<file path="src/rtl/rf_hazard_scoreboard_pkg.sv">
// ============================================================================
// rf_hazard_scoreboard_pkg : shared register-select types and sizing
// Rev 1.0
// ============================================================================
`default_nettype none

package rf_hazard_scoreboard_pkg;

  localparam int NUM_REGS_DEFAULT = 8;
  localparam int REG_SEL_W        = 3;
  localparam int CNT_W_DEFAULT    = 2;

  typedef logic [REG_SEL_W-1:0] reg_sel_t;

  localparam reg_sel_t LINK_REG = 3'd7;

endpackage

`default_nettype wire

</file>
<file path="src/rtl/rf_hazard_scoreboard_pending_counter.sv">
// ============================================================================
// rf_pending_counter : saturating-free up/down count of in-flight writes
// Rev 1.0
// ============================================================================
`default_nettype none

module rf_pending_counter
  import rf_hazard_scoreboard_pkg::*;
#(
  parameter int CNT_W = CNT_W_DEFAULT
) (
  input  logic             clk,
  input  logic             rst,
  input  logic             inc,
  input  logic             dec,
  input  logic             clear,
  output logic [CNT_W-1:0] count,
  output logic             nonzero,
  output logic             full,
  output logic             underflow_attempt
);

  localparam logic [CNT_W-1:0] c_max = '1;

  logic [CNT_W-1:0] r_cnt;
  logic             w_dec_ok;
  logic             w_inc_ok;

  // A writeback to an empty counter is dropped here and reported upward.
  assign w_dec_ok = dec & (r_cnt != '0);
  assign w_inc_ok = inc & (r_cnt != c_max);

  always_ff @(posedge clk or posedge rst) begin
    if (rst) begin
      r_cnt <= '0;
    end else if (clear) begin
      r_cnt <= '0;
    end else if (w_inc_ok && !w_dec_ok) begin
      r_cnt <= r_cnt + 1'b1;
    end else if (w_dec_ok && !inc) begin
      r_cnt <= r_cnt - 1'b1;
    end
  end

  assign count             = r_cnt;
  assign nonzero           = (r_cnt != '0);
  assign full              = (r_cnt == c_max);
  assign underflow_attempt = dec & (r_cnt == '0);

endmodule

`default_nettype wire

</file>
<file path="src/rtl/rf_hazard_scoreboard.sv">
// ============================================================================
// rf_hazard_scoreboard : per-register pending-write tracking and decode stall
// Rev 1.0
// ============================================================================
`default_nettype none

module rf_hazard_scoreboard
  import rf_hazard_scoreboard_pkg::*;
#(
  parameter int NUM_REGS  = NUM_REGS_DEFAULT,
  parameter int CNT_W     = CNT_W_DEFAULT,
  parameter bit WB_BYPASS = 1'b1
) (
  input  logic                clk,
  input  logic                rst,
  input  logic                issue_valid,
  input  logic                rs_used,
  input  reg_sel_t            rs_sel,
  input  logic                rt_used,
  input  reg_sel_t            rt_sel,
  input  logic                wr_en,
  input  reg_sel_t            wr_sel,
  input  logic                wb_en,
  input  reg_sel_t            wb_sel,
  input  logic                flush,
  output logic                stall,
  output logic                issue_fire,
  output logic [NUM_REGS-1:0] busy,
  output logic                err
);

  logic [NUM_REGS-1:0] w_inc;
  logic [NUM_REGS-1:0] w_dec;
  logic [NUM_REGS-1:0] w_nonzero;
  logic [NUM_REGS-1:0] w_full;
  logic [NUM_REGS-1:0] w_underflow;
  logic [NUM_REGS-1:0] w_eff_nz;
  logic [CNT_W-1:0]    w_cnt [NUM_REGS];

  logic w_haz_rs;
  logic w_haz_rt;
  logic w_haz_full;
  logic r_err;

  generate
    for (genvar i = 0; i < NUM_REGS; i++) begin : g_reg
      logic w_wb_hit;

      assign w_wb_hit = wb_en & (wb_sel == reg_sel_t'(i));
      assign w_inc[i] = issue_fire & wr_en & (wr_sel == reg_sel_t'(i));
      assign w_dec[i] = w_wb_hit;

      // A single outstanding write retiring this cycle is forwarded by the
      // register file, so it no longer counts as a hazard for readers.
      assign w_eff_nz[i] = w_nonzero[i] &
                           ~(WB_BYPASS & w_wb_hit & (w_cnt[i] == CNT_W'(1)));

      rf_pending_counter #(
        .CNT_W (CNT_W)
      ) u_cnt (
        .clk               (clk),
        .rst               (rst),
        .inc               (w_inc[i]),
        .dec               (w_dec[i]),
        .clear             (flush),
        .count             (w_cnt[i]),
        .nonzero           (w_nonzero[i]),
        .full              (w_full[i]),
        .underflow_attempt (w_underflow[i])
      );
    end
  endgenerate

  assign w_haz_rs   = rs_used & w_eff_nz[rs_sel];
  assign w_haz_rt   = rt_used & w_eff_nz[rt_sel];
  assign w_haz_full = wr_en & w_full[wr_sel];

  // Gated by rst so decode is released the instant reset asserts.
  assign stall      = ~rst & issue_valid & ~flush & (w_haz_rs | w_haz_rt | w_haz_full);
  assign issue_fire = ~rst & issue_valid & ~flush & ~stall;

  always_ff @(posedge clk or posedge rst) begin
    if (rst) begin
      r_err <= 1'b0;
    end else if (|w_underflow) begin
      r_err <= 1'b1;
    end
  end

  assign busy = w_nonzero;
  assign err  = r_err;

endmodule

`default_nettype wire

</file>
<file path="config.mk">
export PLATFORM = asap7
export DESIGN_NAME = rf_hazard_scoreboard
export DESIGN_NICKNAME = d
export VERILOG_FILES = /design/src/rtl/rf_hazard_scoreboard_pkg.sv /design/src/rtl/rf_hazard_scoreboard_pending_counter.sv /design/src/rtl/rf_hazard_scoreboard.sv
export SDC_FILE = /design/constraint.sdc
export NUM_CORES = 1
export LEC_CHECK = 0
export ABC_AREA = 1
export BUFFER_PORTS_ARGS = -buffer_cell BUFx4_ASAP7_75t_R
export CAP_MARGIN = 40
export CORE_MARGIN = 1
export CORE_UTILIZATION = 40
export CORNER = BC
export DETAILED_ROUTE_END_ITERATION = 12
export PLACE_DENSITY = 0.68
export SETUP_SLACK_MARGIN = 15.0
export SYNTH_ARGS = -nofsm -noshare
export SYNTH_HDL_FRONTEND = slang
export SYNTH_SLANG_ARGS = --single-unit
export TNS_END_PERCENT = 30
</file>
<file path="constraint.sdc">
# times in ps, capacitances in fF
create_clock -name clk -period 440 [get_ports clk]
set_input_delay 22 -clock clk [delete_from_list [all_inputs] [get_ports clk]]
set_output_delay 22 -clock clk [all_outputs]
set_load 1 [all_outputs]
</file>
==> results of run 1 <==
## cells in the mapped netlist
cell type and number:
AND2x2 14, AND3x1 16, AND3x4 1, AND4x1 2
AO21x1 5, AO32x1 3, AOI21x1 33, AOI22x1 3
BUFx2 14, BUFx3 1, BUFx4f 1, DFFASRHQNx1 17
INVx1 49, INVx2 3, INVx3 1, NAND2x1 28
NAND2x2 7, NAND3x1 17, NOR2x1 32, NOR2x2 5
NOR3x1 4, NOR3x2 1, OAI21x1 38, OR2x2 1
OR3x1 1, OR4x1 1, OR5x1 1, TIEHIx1 1
XNOR2x2 1
## flip-flops by register name, indices dropped and copies added (netlist names)
register       cells
err                1
g.u_cnt.count     16
## area by class of cell
type	count	area, um^2
fillers	475	42.7
multi-input cells	214	23.8
flip-flops and latches	17	6.44
repair buffers	30	3.06
inverters	53	2.39
well taps	66	1.92
tie cells	17	0.744
clock buffers	4	0.292
## worst max-delay path, cell delays in order, from the launching register on
cell	delay, ps
DFFASRHQNx1	50
INVx1	22
NAND2x1	21
NOR2x1	11
OAI21x1	12
AOI21x1	11
OAI21x1	13
OAI21x1	16
NOR3x2	30
NAND2x2	24
OAI21x1	19
NAND2x1	12
OR2x2	23
OAI21x1	9
## per-stage QoR
step	std cells	hold WS, ps	area, um^2
2_1_floorplan	317	32.7	34.6
5_1_grt	401	8.25	38.6
3_5_place_dp	397	44.3	38.3
4_1_cts	401	7.52	38.6
6_report	401	8.69	38.6
3_3_place_gp	397	43.9	38.3
## metal layers
layer  routed length, um  up-vias  global-route usage, %
M1                     -     1022                      -
M2                   284     1446                   17.7
M3                   362      134                   15.1
M4                    68       19                   1.46
M5                    13        0                   1.21
M6                     0        0                      0
M7                     0        -                      0
## final timing paths
kind,from,endpoint,cells past startpoint
setup / recovery,g_reg[4].u_cnt.count[1],g_reg[7].u_cnt.count[0],13
hold / removal,flush,g_reg[3].u_cnt.count[1],2
setup reg to reg,g_reg[4].u_cnt.count[1],g_reg[7].u_cnt.count[0],13
hold reg to reg,g_reg[7].u_cnt.count[0],g_reg[7].u_cnt.count[0],1
max in group asynchronous,rst,g_reg[3].u_cnt.count[0],2
min in group asynchronous,rst,g_reg[2].u_cnt.count[1],2
## power by group through the flow
| stage | Clock [mW] | Combinational, mW | Sequential, mW |
|---|---|---|---|
| after global placement | 0 | 0.141 | 0.0731 |
| after floorplan | 0 | 0.119 | 0.0715 |
| after CTS | 0.0334 | 0.143 | 0.0720 |
| after detailed placement | 0 | 0.142 | 0.0735 |
| after global routing | 0.0350 | 0.149 | 0.0729 |
| final | 0.0330 | 0.143 | 0.0718 |
## cell families after synthesis
logic type / Yosys count / synth area share [%]
other cells: 1 / 0.129
flops: 17 / 19.0
compound gates: 82 / 28.1
xor+xnor: 1 / 0.474
buf+inv: 69 / 10.7
simple gates: 131 / 41.6
==> flow_summary_export.csv, run 1 <==
group,metric,value,unit
clock_network,clock_path_buffers,2,
pwr,power_density,6410,nW/um^2
pwr,power_frac_clock,13.3,%
clock_network,hold_buffers,0,
timing,relSlewSlack,58.8,%
worst_setup_path,worstPathArrival,311,ps
synthesis,synth_cell_type_count,29,
clock_network,cts-root-buf,"BUFx2",
placed_design,place_ws,145,ps
floorplanning,fp.coreArea,81.3,um^2
layout,final_common_cell,"INVx1",
grt,grt_pass1_vias,2407,
clock_network,cts_buffers,3,
synthesis,yosys_warnings,1,
grt,grt_first_pass_wirelength,1.16,mm
grt,grt.overflow.total,0,
placed_design,portBuffers,30,
synthesis,synth_sequential_area_ratio,19.0,%
drt,wl,727,um
outcome,status,"finished clean",
min_path,worst_hold_path_type,"in -> reg",
floorplanning,initial_core_util,41.6,%
drt,first_pass_iters,4,
timing,fin_crit,289,ps
grt,grt_max_degree,19,
pwr,switching_share,48.9,%
layout,layout_common_cells,"49 x INVx1, 38 x OAI21x1, 33 x AOI21x1, 32 x NOR2x1, 30 x BUFx4",
pwr,ir_worst_vdd,1.27,mV
synthesis,synth_area_leaders,"DFFASRHQNx1 19%, OAI21x1 13%, AOI21x1 11%",
layout,final_util,47.5,%
clock_network,clk_pin_slew,25,ps
pwr,p_switching,121,uW
clock_network,cts_resized,0,
layout,antenna_cells,0,
timing,finalMaxSlewViolations,0,
worst_setup_path,r2r_setup_slack,151,ps
drt,vias_per_cell,6.54,
timing,fin_crit_sh,65.8,%
worst_setup_path,critPathKind,"reg -> reg",
floorplanning,dieHeight,11.2,um
layout,area_growth,14.0,%
clock_network,cts_tree,"built",
synthesis,synth-seq-cells,17,
job,cap_violations,0,
pwr,p_total,247,uW
timing,clock-skew-final,2.52,ps
synthesis,synth.avg_cell_area,0.112,um^2
synthesis,synth_area,33.9,um^2
timing,tightest_slew,132,ps
placed_design,dp.final_hpwl,599,um
worst_setup_path,crit_required,462,ps
drt,drt_iter0_drc,57,
clock_network,worstSkewPairLatency,34,ps
timing,clock.fmax,3.46,GHz
floorplanning,die_w,11.2,um
placed_design,gp_congestion,0.608,
grt,track_usage,7.35,%
synthesis,post-synth-top-area-fraction,19.0,%
pwr,power_frac_comb,57.6,%
floorplanning,fp-row-count,33,
pwr,power_leakage,20.5,nW
drt,wire_per_inst,1.81,um
drt,drc,0,
worst_setup_path,endpoint_kind,"flip-flop",
pwr,sequentialPowerShare,29.0,%
worst_setup_path,path_max_fanout,10,
timing,fin_ws,151,ps
clock_network,cts_sinks,17,
timing,setup_tns,0,ps
drt,vias,2621,
clock_network,h-tree-depth,1,
layout,drive_gt1_share,20.3,%
timing,rsz0062_at_grt,"false",
clock_network,postCtsSetupBuffers,0,
synthesis,synth_cells,301,
floorplanning,io_pins,31,
worst_setup_path,start_kind,"flip-flop",
synthesis,yosysTopAreaCell,"DFFASRHQNx1",
timing,finalHoldViolations,0,
floorplanning,dieArea,125,um^2
timing,setup_viol,0,
layout,nNetsFinal,356,
drt,route.antenna.remaining_nets,0,
pwr,power.internal,126,uW
No activity file was read; power rests on OpenSTA's default activity.
==> run 2, diff against run 1 <==
- PLACE_DENSITY: 0.68 -> 0.7
- clock period: 440 -> 240 ps (I/O delays scaled with it)
==> run 2 against run 1 <==
Against the previous run: the flow now finishes with violations (setup timing); cell count is 15% higher; sequential power is 73% higher; non-clock buffer count up 62; via count increased by 9.8%; routed wire length up 8.3%; flip-flop and latch count did not move.
==> flow_summary_export.csv, run 2 (synthesis gave the netlist of run 1 again) <==
group,metric,value,unit
clock_network,cts_sinks,17,
placed_design,portBuffers,30,
worst_setup_path,path_buf_inv,1,
pwr,p_total,513,uW
placed_design,place_inst,454,
drt,wl_m3,393,um
drt,drt_iter0_drc,28,
grt,grt_pass1_vias,2766,
clock_network,cts-root-buf,"BUFx2",
timing,rsz0062_at_grt,"true",
pwr,ir_worst_vdd,2.81,mV
clock_network,hold_buffers,0,
clock_network,cts_tree,"built",
timing,clock-skew-final,2.32,ps
drt,drc,0,
timing,fin_crit_sh,106,%
layout,layout_common_cells,"61 x BUFx3, 48 x INVx1, 38 x OAI21x1, 33 x AOI21x1, 31 x NOR2x1",
worst_setup_path,critPathKind,"reg -> reg",
drt,wire_per_inst,1.70,um
worst_setup_path,r2r_setup_slack,-14,ps
worst_setup_path,start_kind,"flip-flop",
drt,vias_per_cell,6.22,
layout,finalNonFillerCells,463,
worst_setup_path,crit_slowest_cell,"DFFASRHQNx1",
worst_setup_path,critPathTopFamily,"simple AND/OR/NAND/NOR gates",
drt,m2Wirelength,316,um
worst_setup_path,critPathMaxStageDelay,46,ps
layout,area_growth,31.9,%
drt,dr_wl_m4,58,um
placed_design,place_ws,-12.0,ps
timing,fin_ws,-13.6,ps
worst_setup_path,path_max_fanout,6,
clock_network,clk_pin_slew,24,ps
layout,drive_gt1_share,34.5,%
pwr,power_density,11500,nW/um^2
timing,finalMaxSlewViolations,0,
grt,track_usage,8.08,%
clock_network,clock_path_buffers,2,
worst_setup_path,endpoint_kind,"flip-flop",
clock_network,cts_buffers,3,
min_path,worst_hold_path_type,"in -> async",
floorplanning,io_pins,31,
timing,setup_viol,16,
drt,route.antenna.remaining_nets,0,
pwr,power_leakage,26.7,nW
timing,tightest_slew,51.8,ps
floorplanning,die_w,11.2,um
floorplanning,dieHeight,11.2,um
floorplanning,fp.coreArea,81.3,um^2
worst_setup_path,worstPathArrival,276,ps
drt,first_pass_iters,3,
timing,fin_crit,254,ps
layout,largest_reg_flops,16,
outcome,status,"finished, violations left",
timing,relSlewSlack,83.8,%
timing,clock.fmax,3.94,GHz
layout,antenna_cells,0,
clock_network,worstSkewPairLatency,34,ps
worst_setup_path,timing.rr.start,"g_reg[7].u_cnt.count[0]",
grt,grt_first_pass_wirelength,1.29,mm
grt,grt_max_degree,18,
timing,finalHoldViolations,0,
worst_setup_path,worstSetupStartpoint,"g_reg[7].u_cnt.count[0]",
clock_network,h-tree-depth,1,
layout,final_util,54.9,%
floorplanning,initial_core_util,41.6,%
layout,nNetsFinal,418,
floorplanning,dieArea,125,um^2
worst_setup_path,crit_required,263,ps
drt,vias,2878,
outcome,violations,"setup timing",
grt,grt.overflow.total,0,
placed_design,gp_congestion,0.601,
timing,setup_tns,-130,ps
placed_design,dp.final_hpwl,658,um
job,cap_violations,0,
floorplanning,fp-row-count,33,
drt,wl,787,um
worst_setup_path,crit_chain,"INVx1 > OAI21x1 > NAND2x1 > NAND2x1 > AOI21x1 > OAI21x1 > AOI21x1 > NOR3x2 > NAND2x2 > NOR2x1 > NAND2x2 > AOI22x1 > NOR2x2",
layout,final_common_cell,"BUFx3",
-- run 2: cell types whose count changed in the layout (fill, tap and decap cells not counted), sizes merged --
cell | before | now
BUF | 34 | 96
-- run 2: power by group --
part | switching (mW) | internal (mW) | total (mW)
combinational | 0.179 | 0.149 | 0.328
sequential | 0.0188 | 0.106 | 0.124
clock | 0.0383 | 0.0223 | 0.0606
-- run 2: tightest hold or removal path, cell delays in order --
cell   delay, ps
BUFx4         15
INVx1          9
BUFx3         26
-- run 2: path summary, 6_finish.rpt --
kind	endpoint	depth (start not counted)
max	g_reg[0].u_cnt.count[0]	13
min	g_reg[2].u_cnt.count[0]	3
max reg2reg	g_reg[0].u_cnt.count[0]	13
min reg2reg	g_reg[6].u_cnt.count[0]	2
max in group asynchronous	g_reg[5].u_cnt.count[0]	3
min in group clk	g_reg[3].u_cnt.count[1]	3
-- run 2: layer usage --
metal  vias up  GRT usage, %  share of wire, %
M7           -             0                 0
M6           0             0                 0
M5           0          1.48               2.3
M4          20          1.23               7.4
M3         142          16.9                50
M2        1572          19.2                40
M1        1144             -                 -
-- run 2: layout make-up --
class	instances	area (um^2)
fill	457	36.7
sequential	17	6.44
tie	17	0.744
clock buffer	4	0.292
tap	66	1.92
inverter	53	2.41
timing repair buffer	92	8.59
multi-input combinational	214	24.2
-- run 2: repair_timing --
item,CTS,global route
pin swaps,10,18
resized for setup,7,2
setup endpoints to repair,18,18
setup buffers,3,2
-- run 2: through the flow --
| stage | hold slack [ps] | instance area, um^2 |
|---|---|---|
| after floorplan | 22.7 | 34.6 |
| after global placement | 44.5 | 43.4 |
| after detailed placement | 44.0 | 43.4 |
| after CTS | 5.81 | 44.3 |
| after global routing | 5.18 | 44.6 |
| final | 3.24 | 44.6 |
==> run 3, diff against run 2 <==
- CORE_UTILIZATION: 40 -> 35
- PLACE_DENSITY: 0.7 -> 0.64
==> run 3 against run 2 <==
Against the previous run: the run still ends with setup timing unresolved; critical path depth rose by 1; design area rose by 0.78%; global-route usage down 0.85 points; routed wire length fell by 0.64%; clock skew rose by 1.2 ps; flip-flop and latch count is the same; combinational power is 1% higher; worst hold slack gained 0.59 ps; non-clock buffer count increased by 2; largest power group unchanged; largest cell class unchanged; fmax decreased by 1.2%; sequential share of layout area down 0.11 points; critical endpoint is now g_reg[1].u_cnt.count[1].
==> flow_summary_export.csv, run 3 (synthesis gave the netlist of run 1 again) <==
group,metric,value,unit
layout,antenna_cells,0,
worst_setup_path,rr_worst_depth,14,
layout,finalNonFillerCells,471,
worst_setup_path,path_common_cell,"NAND2x1",
grt,track_usage,7.23,%
timing,clock.fmax,3.90,GHz
layout,largest_reg_flops,16,
layout,area_growth,32.9,%
floorplanning,dieArea,140,um^2
drt,wire_per_inst,1.66,um
outcome,violations,"setup timing",
pwr,power_density,11400,nW/um^2
timing,setup_viol,17,
timing,fin_crit_sh,107,%
layout,layout_common_cells,"62 x BUFx3, 48 x INVx1, 38 x OAI21x1, 33 x AOI21x1, 30 x NOR2x1",
worst_setup_path,endpoint_kind,"flip-flop",
min_path,worst_hold_path_type,"in -> async",
timing,finalHoldViolations,0,
timing,relSlewSlack,85.0,%
clock_network,h-tree-depth,1,
outcome,status,"finished, violations left",
layout,drive_gt1_share,34.8,%
drt,vias_per_cell,6.02,
drt,wl,782,um
timing,finalMaxSlewViolations,0,
layout,final_common_cell,"BUFx3",
grt,grt_first_pass_wirelength,1.29,mm
timing,rsz0062_at_grt,"true",
layout,num-fill-cells,549,
placed_design,dp.final_hpwl,665,um
timing,fin_ws,-16.6,ps
grt,grt_max_degree,18,
timing,tightest_slew,48.0,ps
drt,drt_iter0_drc,31,
worst_setup_path,critPathKind,"reg -> reg",
floorplanning,dieHeight,11.8,um
placed_design,place_inst,462,
clock_network,cts_sinks,17,
layout,final_util,47.4,%
worst_setup_path,crit_slowest_cell,"DFFASRHQNx1",
clock_network,cts_buffers,3,
worst_setup_path,start_kind,"flip-flop",
clock_network,cts-root-buf,"BUFx2",
worst_setup_path,crit_required,270,ps
clock_network,worstSkewPairLatency,34,ps
floorplanning,initial_core_util,35.6,%
timing,setup_tns,-162,ps
worst_setup_path,crit_chain,"INVx1 > OAI21x1 > NAND2x1 > NAND2x1 > AOI21x1 > OAI21x1 > AOI21x1 > NOR3x2 > NAND2x2 > BUFx3 > NOR2x1 > OR3x1 > NAND2x1 > NOR2x1",
floorplanning,fp-row-count,36,
clock_network,cts_tree,"built",
drt,vias,2835,
job,cap_violations,0,
floorplanning,io_pins,31,
drt,first_pass_iters,3,
worst_setup_path,worstPathArrival,287,ps
timing,clock-skew-final,3.49,ps
floorplanning,die_w,11.8,um
timing,fin_crit,257,ps
layout,seq_area,6.44,um^2
floorplanning,fp.coreArea,95.0,um^2
placed_design,gp_congestion,0.613,
worst_setup_path,critPathMaxStageDelay,47,ps
layout,multi_input_area,24.2,um^2
drt,route.antenna.remaining_nets,0,
clock_network,clock_path_buffers,2,
placed_design,portBuffers,30,
grt,grt.overflow.total,0,
pwr,power_leakage,26.8,nW
layout,nNetsFinal,420,
worst_setup_path,r2r_setup_slack,-17,ps
drt,drc,0,
grt,grt_pass1_vias,2739,
worst_setup_path,path_max_fanout,6,
pwr,ir_worst_vdd,2.78,mV
clock_network,clk_pin_slew,25,ps
run 3: path summary, 6_finish.rpt:
kind | endpoint | start
min reg2reg | g_reg[7].u_cnt.count[1] | g_reg[7].u_cnt.count[1]
max in group asynchronous | g_reg[4].u_cnt.count[1] | rst
max reg2reg | g_reg[1].u_cnt.count[1] | g_reg[7].u_cnt.count[0]
min | g_reg[6].u_cnt.count[0] | rst
max | g_reg[1].u_cnt.count[1] | g_reg[7].u_cnt.count[0]
min in group clk | g_reg[3].u_cnt.count[1] | flush
run 3: power by group:
| group | internal, mW | switching, mW | total, mW |
|---|---|---|---|
| clock network | 0.0223 | 0.0369 | 0.0592 |
| registers | 0.106 | 0.0179 | 0.123 |
| logic | 0.153 | 0.180 | 0.332 |
| total | 0.280 | 0.235 | 0.515 |
run 3: area by class of cell:
cell class	count	share of cell area, %
tap	72	4.67
tie	17	1.65
inverter	53	5.35
multi-input combinational	214	53.7
timing repair buffer	94	19.6
sequential	17	14.3
clock buffer	4	0.648
run 3: stage by stage:
step                      power (mW)  setup WS [ps]  hold slack, ps  cell area [um^2]
final                          0.515          -16.6            3.83              45.0
after global routing           0.536          -24.7            5.18              45.0
after CTS                      0.514          -15.2            4.82              44.7
after detailed placement       0.449          -17.4            44.0              43.7
after global placement         0.447          -14.2            43.8              43.7
after floorplan                0.350          -26.7            22.7              34.6
run 3: critical path: cells and delay by family (launching register included):
family,cells,cell delay [ps]
AO/OA/AOI/OAI,4,46
buffers and inverters,2,33
flip-flops,1,47
AND/OR/NAND/NOR,8,124
run 3: layer usage:
layer	GRT usage, %	routed length, um
M3	15.4	396
M6	0	0
M5	1.02	11
M7	0	0
M4	1.34	61
M2	17.1	312
run 3: timing repair:
action | 4_1_cts | 5_1_grt
resized for setup | 6 | 5
hold endpoints to repair | 0 | 0
hold buffers | 0 | 0
endpoints found under the setup margin | 18 | 18
setup buffers | 4 | 1
pin swaps | 14 | 12
